===== src/rtl/time_pkg.sv =====
// Shared definitions for the time-frame receive path and the time display.
// Frame layout: header, hour, min, sec, checksum (MSB first).
package time_pkg;

    localparam logic [7:0]  HEADER      = 8'hCC;
    localparam logic [19:0] TIMEOUT_CYC = 20'd5000;

    localparam int H_MSB   = 31;
    localparam int H_LSB   = 24;
    localparam int M_MSB   = 23;
    localparam int M_LSB   = 16;
    localparam int S_MSB   = 15;
    localparam int S_LSB   = 8;
    localparam int CHK_MSB = 7;
    localparam int CHK_LSB = 0;

    localparam logic [7:0] HOUR_MAX = 8'd23;
    localparam logic [7:0] MIN_MAX  = 8'd59;
    localparam logic [7:0] SEC_MAX  = 8'd59;

    typedef enum logic [1:0] {
        HUNT    = 2'd0,
        COLLECT = 2'd1,
        CHECK   = 2'd2
    } rx_state_e;

    function automatic logic [7:0] calc_chk(input logic [7:0] hour,
                                            input logic [7:0] min,
                                            input logic [7:0] sec);
        return hour ^ min ^ sec;
    endfunction

    function automatic logic [7:0] sat_inc8(input logic [7:0] val);
        return (val == 8'hFF) ? val : val + 8'd1;
    endfunction

endpackage


===== src/rtl/frame_check.sv =====
// Combinational validation of a 32-bit time payload: XOR checksum plus
// hour/min/sec range limits.
module frame_check
    import time_pkg::*;
(
    input  logic [31:0] payload,
    output logic        ok
);

    logic [7:0] hour_s;
    logic [7:0] min_s;
    logic [7:0] sec_s;
    logic [7:0] chk_s;

    assign hour_s = payload[H_MSB:H_LSB];
    assign min_s  = payload[M_MSB:M_LSB];
    assign sec_s  = payload[S_MSB:S_LSB];
    assign chk_s  = payload[CHK_MSB:CHK_LSB];

    // Accept only a consistent checksum with every field inside its range
    always_comb begin
        ok = 1'b0;
        if ((chk_s == calc_chk(hour_s, min_s, sec_s)) &&
            (hour_s <= HOUR_MAX) && (min_s <= MIN_MAX) && (sec_s <= SEC_MAX)) begin
            ok = 1'b1;
        end else begin
            ok = 1'b0;
        end
    end

endmodule


===== src/rtl/time_frame_rx.sv =====
// Serial time-frame receiver: hunts for the sync byte, collects 32 payload
// bits, validates them and holds the last good frame for the display.
module time_frame_rx
    import time_pkg::*;
(
    input  logic        clk,
    input  logic        rst_n,
    input  logic        bit_in,
    input  logic        bit_vld,
    output logic [39:0] dat_o,
    output logic        frame_ok,
    output logic        frame_err,
    output logic [7:0]  err_cnt
);

    rx_state_e   state_r;
    rx_state_e   state_nxt_s;
    logic [7:0]  hdr_sr_r;
    logic [7:0]  hdr_nxt_s;
    logic [31:0] pay_sr_r;
    logic [31:0] pay_nxt_s;
    logic [4:0]  bit_cnt_r;
    logic [4:0]  bit_cnt_nxt_s;
    logic [19:0] to_cnt_r;
    logic [19:0] to_cnt_nxt_s;
    logic [39:0] dat_r;
    logic [39:0] dat_nxt_s;
    logic        ok_r;
    logic        ok_nxt_s;
    logic        err_r;
    logic        err_nxt_s;
    logic [7:0]  err_cnt_r;
    logic [7:0]  err_cnt_nxt_s;
    logic        chk_ok_s;
    logic [7:0]  hdr_shift_s;

    frame_check u_frame_check (
        .payload (pay_sr_r),
        .ok      (chk_ok_s)
    );

    assign hdr_shift_s = {hdr_sr_r[6:0], bit_in};

    // Next-state and next-datapath decode
    always_comb begin
        state_nxt_s   = state_r;
        hdr_nxt_s     = hdr_sr_r;
        pay_nxt_s     = pay_sr_r;
        bit_cnt_nxt_s = bit_cnt_r;
        to_cnt_nxt_s  = to_cnt_r;
        dat_nxt_s     = dat_r;
        ok_nxt_s      = 1'b0;
        err_nxt_s     = 1'b0;
        err_cnt_nxt_s = err_cnt_r;

        case (state_r)
            HUNT: begin
                if (bit_vld) begin
                    hdr_nxt_s = hdr_shift_s;
                    if (hdr_shift_s == HEADER) begin
                        state_nxt_s   = COLLECT;
                        bit_cnt_nxt_s = 5'd0;
                        to_cnt_nxt_s  = 20'd0;
                    end else begin
                        state_nxt_s = HUNT;
                    end
                end else begin
                    state_nxt_s = HUNT;
                end
            end
            COLLECT: begin
                if (bit_vld) begin
                    pay_nxt_s    = {pay_sr_r[30:0], bit_in};
                    to_cnt_nxt_s = 20'd0;
                    if (bit_cnt_r == 5'd31) begin
                        state_nxt_s   = CHECK;
                        bit_cnt_nxt_s = 5'd0;
                    end else begin
                        bit_cnt_nxt_s = bit_cnt_r + 5'd1;
                    end
                end else if (to_cnt_r == (TIMEOUT_CYC - 20'd1)) begin
                    // Link went quiet mid-frame: drop it and resynchronise
                    state_nxt_s   = HUNT;
                    hdr_nxt_s     = 8'd0;
                    to_cnt_nxt_s  = 20'd0;
                    bit_cnt_nxt_s = 5'd0;
                    err_nxt_s     = 1'b1;
                    err_cnt_nxt_s = sat_inc8(err_cnt_r);
                end else begin
                    to_cnt_nxt_s = to_cnt_r + 20'd1;
                end
            end
            CHECK: begin
                state_nxt_s = HUNT;
                if (chk_ok_s) begin
                    dat_nxt_s = {HEADER, pay_sr_r};
                    ok_nxt_s  = 1'b1;
                end else begin
                    err_nxt_s     = 1'b1;
                    err_cnt_nxt_s = sat_inc8(err_cnt_r);
                end
                // A bit arriving during CHECK starts the next header search
                if (bit_vld) begin
                    hdr_nxt_s = {7'b0000000, bit_in};
                end else begin
                    hdr_nxt_s = 8'd0;
                end
            end
            default: begin
                state_nxt_s = HUNT;
                hdr_nxt_s   = 8'd0;
            end
        endcase
    end

    // FSM state register
    always_ff @(posedge clk) begin
        if (!rst_n) begin
            state_r <= HUNT;
        end else begin
            state_r <= state_nxt_s;
        end
    end

    // Datapath and registered outputs
    always_ff @(posedge clk) begin
        if (!rst_n) begin
            hdr_sr_r  <= 8'd0;
            pay_sr_r  <= 32'd0;
            bit_cnt_r <= 5'd0;
            to_cnt_r  <= 20'd0;
            dat_r     <= 40'd0;
            ok_r      <= 1'b0;
            err_r     <= 1'b0;
            err_cnt_r <= 8'd0;
        end else begin
            hdr_sr_r  <= hdr_nxt_s;
            pay_sr_r  <= pay_nxt_s;
            bit_cnt_r <= bit_cnt_nxt_s;
            to_cnt_r  <= to_cnt_nxt_s;
            dat_r     <= dat_nxt_s;
            ok_r      <= ok_nxt_s;
            err_r     <= err_nxt_s;
            err_cnt_r <= err_cnt_nxt_s;
        end
    end

    assign dat_o     = dat_r;
    assign frame_ok  = ok_r;
    assign frame_err = err_r;
    assign err_cnt   = err_cnt_r;

endmodule

===== config.mk =====
export PLATFORM = ihp-sg13g2
export DESIGN_NAME = time_frame_rx
export DESIGN_NICKNAME = d
export VERILOG_FILES = /design/src/rtl/time_pkg.sv /design/src/rtl/frame_check.sv /design/src/rtl/time_frame_rx.sv
export SDC_FILE = /design/constraint.sdc
export NUM_CORES = 1
export LEC_CHECK = 0
export ABC_AREA = 1
export BUFFER_PORTS_ARGS = -buffer_cell sg13g2_buf_2
export CAP_MARGIN = 20
export CORE_ASPECT_RATIO = 1.1
export CORE_MARGIN = 20
export CORE_UTILIZATION = 46
export CTS_BUF_LIST = sg13g2_buf_4 sg13g2_buf_8
export DETAILED_ROUTE_END_ITERATION = 8
export PLACE_DENSITY = 0.62
export SLEW_MARGIN = 20
export SYNTH_ARGS = -nofsm -noshare
export SYNTH_HDL_FRONTEND = slang
export SYNTH_HIERARCHICAL = 1
export SYNTH_SLANG_ARGS = --single-unit

===== constraint.sdc =====
create_clock -name clk -period 2.67 [get_ports clk]
set_input_delay 0 -clock clk [delete_from_list [all_inputs] [get_ports clk]]
set_output_delay 0 -clock clk [all_outputs]
set_load 0.005 [all_outputs]

===== ihp-sg13g2_excerpts/config.mk =====
# From ihp-sg13g2/config.mk (excerpt)
# The design's config.mk overrides what is set with ?=.
export DONT_USE_CELLS += \
sg13g2_lgcp_1 \
sg13g2_sighold \
sg13g2_slgcp_1 \
sg13g2_dfrbp_2
export MIN_ROUTING_LAYER    ?= Metal2
export MAX_ROUTING_LAYER    ?= Metal5

===== ihp-sg13g2_excerpts/tech.lef =====
# From ihp-sg13g2/lef/sg13g2_tech.lef (excerpt)
LAYER Metal1
  TYPE ROUTING ;
  DIRECTION HORIZONTAL ;
  PITCH 0.42 ;
  WIDTH 0.16 ;
END Metal1
LAYER Metal2
  TYPE ROUTING ;
  DIRECTION VERTICAL ;
  PITCH 0.48 ;
  WIDTH 0.20 ;
END Metal2
LAYER Metal3
  TYPE ROUTING ;
  DIRECTION HORIZONTAL ;
  PITCH 0.42 ;
  WIDTH 0.20 ;
END Metal3
LAYER Metal4
  TYPE ROUTING ;
  DIRECTION VERTICAL ;
  PITCH 0.48 ;
  WIDTH 0.20 ;
END Metal4
LAYER Metal5
  TYPE ROUTING ;
  DIRECTION HORIZONTAL ;
  PITCH 0.42 ;
  WIDTH 0.20 ;
END Metal5
# From ihp-sg13g2/lef/sg13g2_stdcell.lef (excerpt)
SITE CoreSite
  CLASS CORE ;
  SIZE 0.48 BY 3.78 ;
END CoreSite

===== ihp-sg13g2_excerpts/setRC.tcl =====
# From ihp-sg13g2/setRC.tcl (excerpt)
# kohm/um and pF/um, for estimates until the routed wires are extracted.
set_layer_rc -layer Metal2 -resistance 2.53519E-03 -capacitance 1.69121E-04
set_layer_rc -layer Metal3 -resistance 1.54329E-03 -capacitance 1.82832E-04
set_layer_rc -layer Metal4 -resistance 6.31424E-04 -capacitance 1.66454E-04
set_layer_rc -layer Metal5 -resistance 6.84051E-04 -capacitance 8.57431E-05
set_wire_rc -signal -resistance 2.07259E-03 -capacitance 1.73072E-04
set_wire_rc -clock -resistance 2.48603E-03 -capacitance 1.44812E-04

===== ihp-sg13g2_excerpts/cells.lib =====
/* Parts of the Liberty data used for synthesis and timing (excerpt, values as in the source).
   Cells: for some kinds of gate, the type with the most total area after synthesis. It also covers
   part of the worst setup path after layout. Some of that path's arcs have their delay table, in
   full. Everything else is left out. */
/* ihp-sg13g2/lib/sg13g2_stdcell_typ_1p20V_25C.lib */
library (sg13g2_stdcell_typ_1p20V_25C) {
  delay_model : table_lookup;
  capacitive_load_unit (1,pf);
  leakage_power_unit : "1pW";
  time_unit : "1ns";
  voltage_unit : "1V";
  nom_temperature : 25;
  nom_voltage : 1.2;
  operating_conditions (sg13g2_stdcell_typ_1p20V_25C) {
    process : 1;
    temperature : 25;
    voltage : 1.2;
  }
  lu_table_template (TIMING_DELAY_7x7ds1) {
    variable_1 : input_net_transition;
    variable_2 : total_output_net_capacitance;
  }
  cell (sg13g2_a21oi_1) {
    area : 9.072;
    cell_leakage_power : 114.477;
    pin (Y) {
      direction : "output";
      function : "!((A1*A2)+B1)";
    }
    pin (A1) {
      direction : "input";
      capacitance : 0.00301392;
    }
    pin (A2) {
      direction : "input";
      capacitance : 0.00304949;
    }
    pin (B1) {
      direction : "input";
      capacitance : 0.00287829;
    }
  }
  cell (sg13g2_dfrbpq_1) {
    area : 48.9888;
    cell_leakage_power : 510.516;
    pin (Q) {
      direction : "output";
      function : "IQ";
    }
    pin (CLK) {
      direction : "input";
      capacitance : 0.00276968;
    }
    pin (D) {
      direction : "input";
      capacitance : 0.00141962;
    }
    pin (RESET_B) {
      direction : "input";
      capacitance : 0.00508666;
    }
    ff (IQ,IQN) {
      clear : "RESET_B'";
      clocked_on : "CLK";
      next_state : "D";
    }
  }
  cell (sg13g2_nand2_1) {
    area : 7.2576;
    pin (Y) {
      direction : "output";
      function : "!(A*B)";
      timing () {
        related_pin : "A";
        timing_sense : negative_unate;
        timing_type : combinational;
        cell_fall (TIMING_DELAY_7x7ds1) {
          index_1 ("0.0186, 0.0966, 0.174, 0.3294, 0.6408, 1.263, 2.5074");
          index_2 ("0.001, 0.0234, 0.039, 0.0648, 0.108, 0.18, 0.3");
          values ( \
            "0.0301493, 0.124142, 0.187883, 0.29313, 0.469409, 0.762919, 1.25192", \
            "0.0529312, 0.165599, 0.230177, 0.335584, 0.511926, 0.805905, 1.2946", \
            "0.0657727, 0.201198, 0.27019, 0.377409, 0.55381, 0.84744, 1.33675", \
            "0.083334, 0.257155, 0.338092, 0.455491, 0.636576, 0.930417, 1.41947", \
            "0.108238, 0.339725, 0.442995, 0.58445, 0.789091, 1.09727, 1.58804", \
            "0.142924, 0.458353, 0.594399, 0.778627, 1.03151, 1.38982, 1.91688", \
            "0.191579, 0.617376, 0.80621, 1.05328, 1.38733, 1.84044, 2.47157" \
          );
        }
      }
    }
    pin (A) {
      direction : "input";
      capacitance : 0.00288593;
    }
    pin (B) {
      direction : "input";
      capacitance : 0.00297812;
    }
  }
  cell (sg13g2_o21ai_1) {
    area : 9.072;
    cell_leakage_power : 126.64;
    pin (Y) {
      direction : "output";
      function : "!((A1+A2)*B1)";
      timing () {
        related_pin : "A2";
        timing_sense : negative_unate;
        timing_type : combinational;
        cell_rise (TIMING_DELAY_7x7ds1) {
          index_1 ("0.0186, 0.0966, 0.174, 0.3294, 0.6408, 1.263, 2.5074");
          index_2 ("0.001, 0.0234, 0.039, 0.0648, 0.108, 0.18, 0.3");
          values ( \
            "0.0584838, 0.216364, 0.323736, 0.501108, 0.797254, 1.29094, 2.11355", \
            "0.0878974, 0.251992, 0.359716, 0.537206, 0.834034, 1.32767, 2.1505", \
            "0.108542, 0.286795, 0.394957, 0.572486, 0.869307, 1.3633, 2.186", \
            "0.138326, 0.351492, 0.466028, 0.646014, 0.942668, 1.43697, 2.25916", \
            "0.182284, 0.454787, 0.590403, 0.787454, 1.09313, 1.58775, 2.4096", \
            "0.246029, 0.602823, 0.773941, 1.01491, 1.36082, 1.8818, 2.7062", \
            "0.341258, 0.812032, 1.03885, 1.34698, 1.78162, 2.39048, 3.28783" \
          );
        }
      }
    }
    pin (A1) {
      direction : "input";
      capacitance : 0.00337155;
    }
    pin (A2) {
      direction : "input";
      capacitance : 0.0033406;
    }
    pin (B1) {
      direction : "input";
      capacitance : 0.00320963;
    }
  }
}

Word level (Yosys, flattened, before mapping)
Index checks and enable logic that the tools add are counted.
Storage, ports and cells
  bits in registers: 109
  input port bits: 4
  logic and storage cells: 78
Operators by class
  $add $sub $neg: 3
  magnitude comparators: 3
  equality and inequality tests: 14
  muxes and demuxes: 33
  bitwise operators: 2
  reduce and logical (&&, ||, !) cells: 14
Operators with widths (count)
  $mux W20: 4
  $pmux W20 S2: 1
  $mux W8: 4
  $mux W5: 5
  $mux W7: 3
  $pmux W7 S3: 1
  $add A20 B1 Y20 const B: 1
  $eq A20 B13 Y1 const B: 1
  $eq A8 B8 Y1 const B: 2
  $le A8 B6 Y1 const B: 2
  $pmux W8 S2: 1
  $xor A8 B8 Y8: 2
  $ne A2 B2 Y1 const B: 5
  $pmux W5 S2: 1
  $add A8 B1 Y8 const B: 1
  $eq A8 B8 Y1: 1
  $le A8 B5 Y1 const B: 1
  $mux W2: 4
  $reduce_and A2 Y1: 4
  $reduce_and A4 Y1: 2
  $mux W1: 7
  $ne A3 B3 Y1 const B: 2
  $reduce_and A3 Y1: 2
  $add A5 B1 Y5 const B: 1
  other kinds (8): 11

Depth between registers and ports, before layout
  depth after elaboration: 9
  mapped depth: 14
  mapped depth without buffers: 13

Hierarchy
Netlist, hierarchy kept.
Modules (own cells, without submodules)
  time_frame_rx: instances 1, cells an instance 541, area an instance 8977.6 µm², seq. area each 5339.8 µm²
  frame_check: instances 1, cells an instance 57, area an instance 591.5 µm², seq. area each 0.0 µm²

Worst setup path before layout
Ideal clock, no wire load.
  path type: flip-flop to flip-flop
  start: register pay_sr_r[29]
  end: register dat_r[10] (netlist: dat_o[10])
  setup time: 0.124 ns
  arrival time: 1.116 ns
  required time: 2.546 ns
  path slack: 1.429 ns
  cell stages (with the launch flop): 13
  clock period less this slack: 1.241 ns
  cells stage by stage: dfrbpq_1 nor2_2 nand2_1 nor2_1 nand2_2 nor2_2 nand2_1 nor2_1 nand2_1 inv_1 buf_1 o21ai_1 a21oi_1
Between the ends
  cells in the longest elaborated chain, start to end: 8
  elaborated cells on any way between the ends: 9
  those cells by class: 1 x order compare; 1 x eq/ne; 1 x mux; 2 x bitwise; 4 x reduce/logical
Ends and longest elaborated chain
  start: declaration: line time_frame_rx.sv:20  | logic [31:0] pay_sr_r;
  start signal: assignment: line time_frame_rx.sv:138  | pay_sr_r <= pay_nxt_s;
  branches (longest 3 deep; another with $le A8 B5 Y1)
  $logic_and A1 B1 Y1 *: line frame_check.sv:23  | if ((chk_s == calc_chk(hour_s, min_s, sec_s)) &&
  $logic_and A1 B1 Y1 * (2 in a row): line frame_check.sv:24  | (hour_s <= HOUR_MAX) && (min_s <= MIN_MAX) && (sec_s <= SEC_MAX)) begin
  $mux W1 *: line frame_check.sv:23
  via chk_ok_s: line time_frame_rx.sv:34  | logic chk_ok_s;
  $reduce_and A2 Y1 (no source line) *
  end signal: assignment: line time_frame_rx.sv:141  | dat_r <= dat_nxt_s;
  end: declaration: line time_frame_rx.sv:26  | logic [39:0] dat_r;
Mark *: on every way through the listed nets, which the timed path passes.
A chain may end at the register's enable or synchronous reset.

Worst setup path after layout
  start: register to_cnt_r[0]
  end: register err_cnt_r[1] (netlist: err_cnt[1])
Between the ends
  cells in the longest elaborated chain, start to end: 3
Ends and longest elaborated chain
  start: declaration: line time_frame_rx.sv:24  | logic [19:0] to_cnt_r;
  start signal: assignment: line time_frame_rx.sv:140  | to_cnt_r <= to_cnt_nxt_s;
  $eq A20 B13 Y1: line time_frame_rx.sv:81  | end else if (to_cnt_r == (TIMEOUT_CYC - 20'd1)) begin
  $ne A2 B2 Y1 (no source line)
  $reduce_and A4 Y1 (no source line)
  end signal: assignment: line time_frame_rx.sv:144  | err_cnt_r <= err_cnt_nxt_s;
  end: declaration: line time_frame_rx.sv:32  | logic [7:0] err_cnt_r;
No other way between the ends.

The excerpt's cells in the synthesized netlist
Instances and area
  dfrbpq_1: count 109, area 5339.8 µm²
  a21oi_1: count 92, area 834.6 µm²
  o21ai_1: count 81, area 734.8 µm²
  nand2_1: count 52, area 377.4 µm²
  types not in the excerpt (27): count 264, area 2282.4 µm²
  all cells: count 598, area 9569.1 µm²

Slew, load and delay along the final worst setup path
With extracted wires. A load is pins plus wire; the timer also models wire resistance, so a delay can differ from the table's value at that load.
Launch
  path type: flip-flop to flip-flop
  clock arrival at the launching flip-flop: 0.2316 ns
Arc by arc
  dfrbpq_1: arc CLK->Q, transitions rise->rise, input wire delay 0.0000 ns, slew at the input 0.0321 ns, fanout 3, load 0.0150 pF, arc delay 0.2035 ns
  nand2_2: arc A->Y, transitions rise->fall, input wire delay 0.0002 ns, slew at the input 0.0691 ns, fanout 2, load 0.0102 pF, arc delay 0.0641 ns
  nor2b_2: arc A->Y, transitions fall->rise, input wire delay 0.0001 ns, slew at the input 0.0490 ns, fanout 4, load 0.0267 pF, arc delay 0.1183 ns
  nand4_1: arc A->Y, transitions rise->fall, input wire delay 0.0003 ns, slew at the input 0.1269 ns, fanout 1, load 0.0038 pF, arc delay 0.1148 ns
  nor2b_1: arc A->Y, transitions fall->rise, input wire delay 0.0000 ns, slew at the input 0.0939 ns, fanout 1, load 0.0036 pF, arc delay 0.0742 ns
  nand2_1: arc A->Y, transitions rise->fall, input wire delay 0.0000 ns, slew at the input 0.0615 ns, fanout 3, load 0.0142 pF, arc delay 0.1041 ns
  o21ai_1: arc A2->Y, transitions fall->rise, input wire delay 0.0002 ns, slew at the input 0.0955 ns, fanout 8, load 0.0446 pF, arc delay 0.3965 ns
  nand2_2: arc A->Y, transitions rise->fall, input wire delay 0.0015 ns, slew at the input 0.4572 ns, fanout 8, load 0.0354 pF, arc delay 0.2440 ns
  nor2b_2: arc A->Y, transitions fall->rise, input wire delay 0.0003 ns, slew at the input 0.2029 ns, fanout 2, load 0.0085 pF, arc delay 0.0943 ns
  nor2_1: arc B->Y, transitions rise->fall, input wire delay 0.0000 ns, slew at the input 0.0792 ns, fanout 1, load 0.0036 pF, arc delay 0.0467 ns
  nor2_1: arc A->Y, transitions fall->rise, input wire delay 0.0000 ns, slew at the input 0.0298 ns, fanout 1, load 0.0033 pF, arc delay 0.0590 ns
End of the path
  arrival time: 1.7539 ns
  required time: 2.7796 ns
  path slack: 1.0256 ns

==> flow_summary.toml <==
[outcome]
status = "finished, violations left"
violations = "max-fanout violations"

[die]
die_area_um2 = 34000
die_w_um = 178
tapCellCount = 0
rows = 39
coreArea_um2 = 20200
dieHeight_um = 191
start_util_pct = 47.3
io_pins = 54

[timing]
rsz0062_at_grt = "false"
hold_viol_final = 0
fmax_ghz = 0.608
finalCritPeriodShare_pct = 61.6
drv_fanout = 1
setup_viol = 0
slew_headroom_pct = 81.8
fin_setup_tns_ns = 0
skew_ns = 0.00359
worst_pin_slew_ns = 0.457
fin_crit_ns = 1.64
slew_viol_final = 0

[final_layout]
drive_gt1_share_pct = 12.5
syn2layout_area_growth_pct = 17.7
n_antenna_cell = 0
nNetsFinal = 788
fillers = 1164
finish.utilization_pct = 55.7

[worst_setup_path]
required_ns = 2.78
critical_path_arrival_ns = 1.75
crit_fanout = 8
reg2reg_to = "err_cnt[1]"
r2r-start = "to_cnt_r[0]"
start_kind = "register"
path_class = "reg2reg"
worst-r2r-setup-slack_ns = 1.03
r2r_cells = 10
cp-end-kind = "register"

[hold_path]
holdPathStages = 5
min-delay-start = "bit_vld"
min_path_type = "in2reg"
whs_endpoint = "hdr_sr_r[0]"

[yosys]
yosysSeqAreaShare_pct = 55.8
synth.distinct_cells = 31
synth_area_leader_cell = "dfrbpq_1"
yosys_warnings = 4
synthTopCellsByArea = "dfrbpq_1, a21oi_1, o21ai_1"
syn_inst = 598
ys.flop_type = "dfrbpq_1"
syn_area_um2 = 9570
ys_ff_latch = 109
avgSynthCellArea_um2 = 16.0
yosysTopAreaCellShare_pct = 55.8

[route]
drt-metal2-wl_mm = 8.26
wl_per_cell_um = 21.0
drt-initial-drc-count = 162
final_antenna_net_count = 0
route.metal3.wl_mm = 7.87
via_per_inst = 5.40
dr.pass1.iters = 4
metal4RoutedLength_um = 362
wirelength_mm = 16.5
routed.top_layer = "Metal4"
vias = 4242
drcViolationCount = 0

[clock_tree]
cts_root_buffer = "buf_8"
insertion_delay_ns = 0.23
clk_pin_slew_ns = 0.03
cts_tree = "done"
ctsHtreeMaxLevel = 4
clock_path_buffers = 2
numCtsBuffers = 17
clock_sinks = 109
cts_resized = 0

[power]
seqPwrFrac_pct = 71.1
power_per_cell_area_nw_per_um2 = 277
power_frac_comb_pct = 1.8
peakVddDrop_v = 0.00237
switching_share_pct = 13.6
p_leak_nw = 598
clock_power_share_pct = 27.1
power.internal_w = 0.00269
p_switching_w = 0.000425

[job]
cap_violations = 0

[placed_design]
hpwl_mm = 13.1
place_congestion = 0.502
portBuffers = 49

[global_routing]
track_usage_pct = 6.90
grt_pass1_vias = 4317
antenna_found_initial = 0
overflow = 0
grt_first_pass_wirelength_mm = 27.0
grt_max_degree = 17
per-layer routing:
layer / vias to the layer above / global-route usage, %
Metal3: 80 / 11.5
Metal2: 1851 / 16.6
Metal4: 0 / 0
Metal5: - / 0
Metal1: 2311 / -
cells in the mapped netlist (all sizes together), types with 4 or more instances:
cell type and count:
o21ai 81, nor2b 14, nand2b 4, nor3 21, xnor2 14, buf 36
a21oi 92, nor2 53, nand2 64, dfrbpq 109, inv 68, nand3 13
xor2 10
how the worst max path moves through the flow:
stage                      start         end  depth (start not counted)
finish               to_cnt_r[0]  err_cnt[1]                         10
global route         to_cnt_r[0]  err_cnt[3]                         10
CTS                  to_cnt_r[0]  err_cnt[1]                         10
detailed placement   to_cnt_r[0]  err_cnt[1]                         10
global placement     to_cnt_r[0]  err_cnt[3]                         10
floorplan           pay_sr_r[29]   dat_o[10]                         12
critical path: stages, from the launching register on:
cell and delay, ns:
dfrbpq_1 0.20, nand2_2 0.06, nor2b_2 0.12, nand4_1 0.11, nor2b_1 0.07, nand2_1 0.10
o21ai_1 0.40, nand2_2 0.24, nor2b_2 0.09, nor2_1 0.05, nor2_1 0.06
metrics by stage:
stage / area (µm²) / setup WS [ns] / cells / hold slack, ns / power (W)
after floorplan: 10400 / 1.43 / 709 / 0.127 / 0.00228
after global placement: 10800 / 1.03 / 763 / 0.222 / 0.00229
after detailed placement: 10800 / 1.01 / 763 / 0.224 / 0.00229
after CTS: 11300 / 0.996 / 785 / 0.125 / 0.00314
after global routing: 11300 / 0.753 / 785 / 0.146 / 0.00321
final: 11300 / 1.03 / 785 / 0.141 / 0.00312
timing repair:
item	4_1_cts	5_1_grt
endpoints found under the setup margin	0	0
hold buffers	2	0
setup buffers	0	0
endpoints found under the hold margin	4	0
registers in the layout, summed over array words and instances (netlist names):
register,flops
dat_o,33
pay_sr_r,32
to_cnt_r,20
err_cnt,8
hdr_sr_r,7
bit_cnt_r,5
state_r,2
frame_err,1
frame_ok,1
power by group through the flow:
stage | sequential (W) | combinational, W | clock [W]
after detailed placement | 0.00224 | 0.0000532 | 0
after CTS | 0.00222 | 0.0000550 | 0.000871
after floorplan | 0.00224 | 0.0000416 | 0
final | 0.00222 | 0.0000577 | 0.000845
after global routing | 0.00222 | 0.0000675 | 0.000926
after global placement | 0.00224 | 0.0000528 | 0
area by class of cell:
class | count | area (µm²) | share of cell area (%)
Inverter | 68 | 379 | 3.37
Clock inverter | 3 | 16.3 | 0.145
Timing Repair Buffer | 92 | 777 | 6.89
Clock buffer | 17 | 401 | 3.56
Sequential cell | 109 | 5340 | 47.4
Multi-Input combinational cell | 383 | 3530 | 31.3
Tie cell | 113 | 820 | 7.28
cells by family (layout without fill, tap and decap cells):
kind of cell / after synthesis / count (layout) / synth area share, %
AND/OR/NAND/NOR: 180 / 180 / 16.1
AO/OA/AOI/OAI: 179 / 179 / 17.2
flip-flops: 109 / 109 / 55.8
buffers and inverters: 104 / 180 / 7.15
XOR/XNOR: 24 / 24 / 3.64
other: 2 / 113 / 0.152
cell usage in the layout (no fill, tap or decap), types with 12 or more instances in the layout:
cell      netlist  routed
tiehi           1     109
nor3_1         20      20
nand2_1        52      52
a21oi_1        92      92
xnor2_1        14      14
buf_2           2      50
nor2_1         46      46
o21ai_1        81      81
buf_1          31      40
inv_1          63      66
buf_8           2      17
nand3_1        13      13
nand2_2        12      12
dfrbpq_1      109     109
Note: power is estimated with default switching activity, not from simulation.
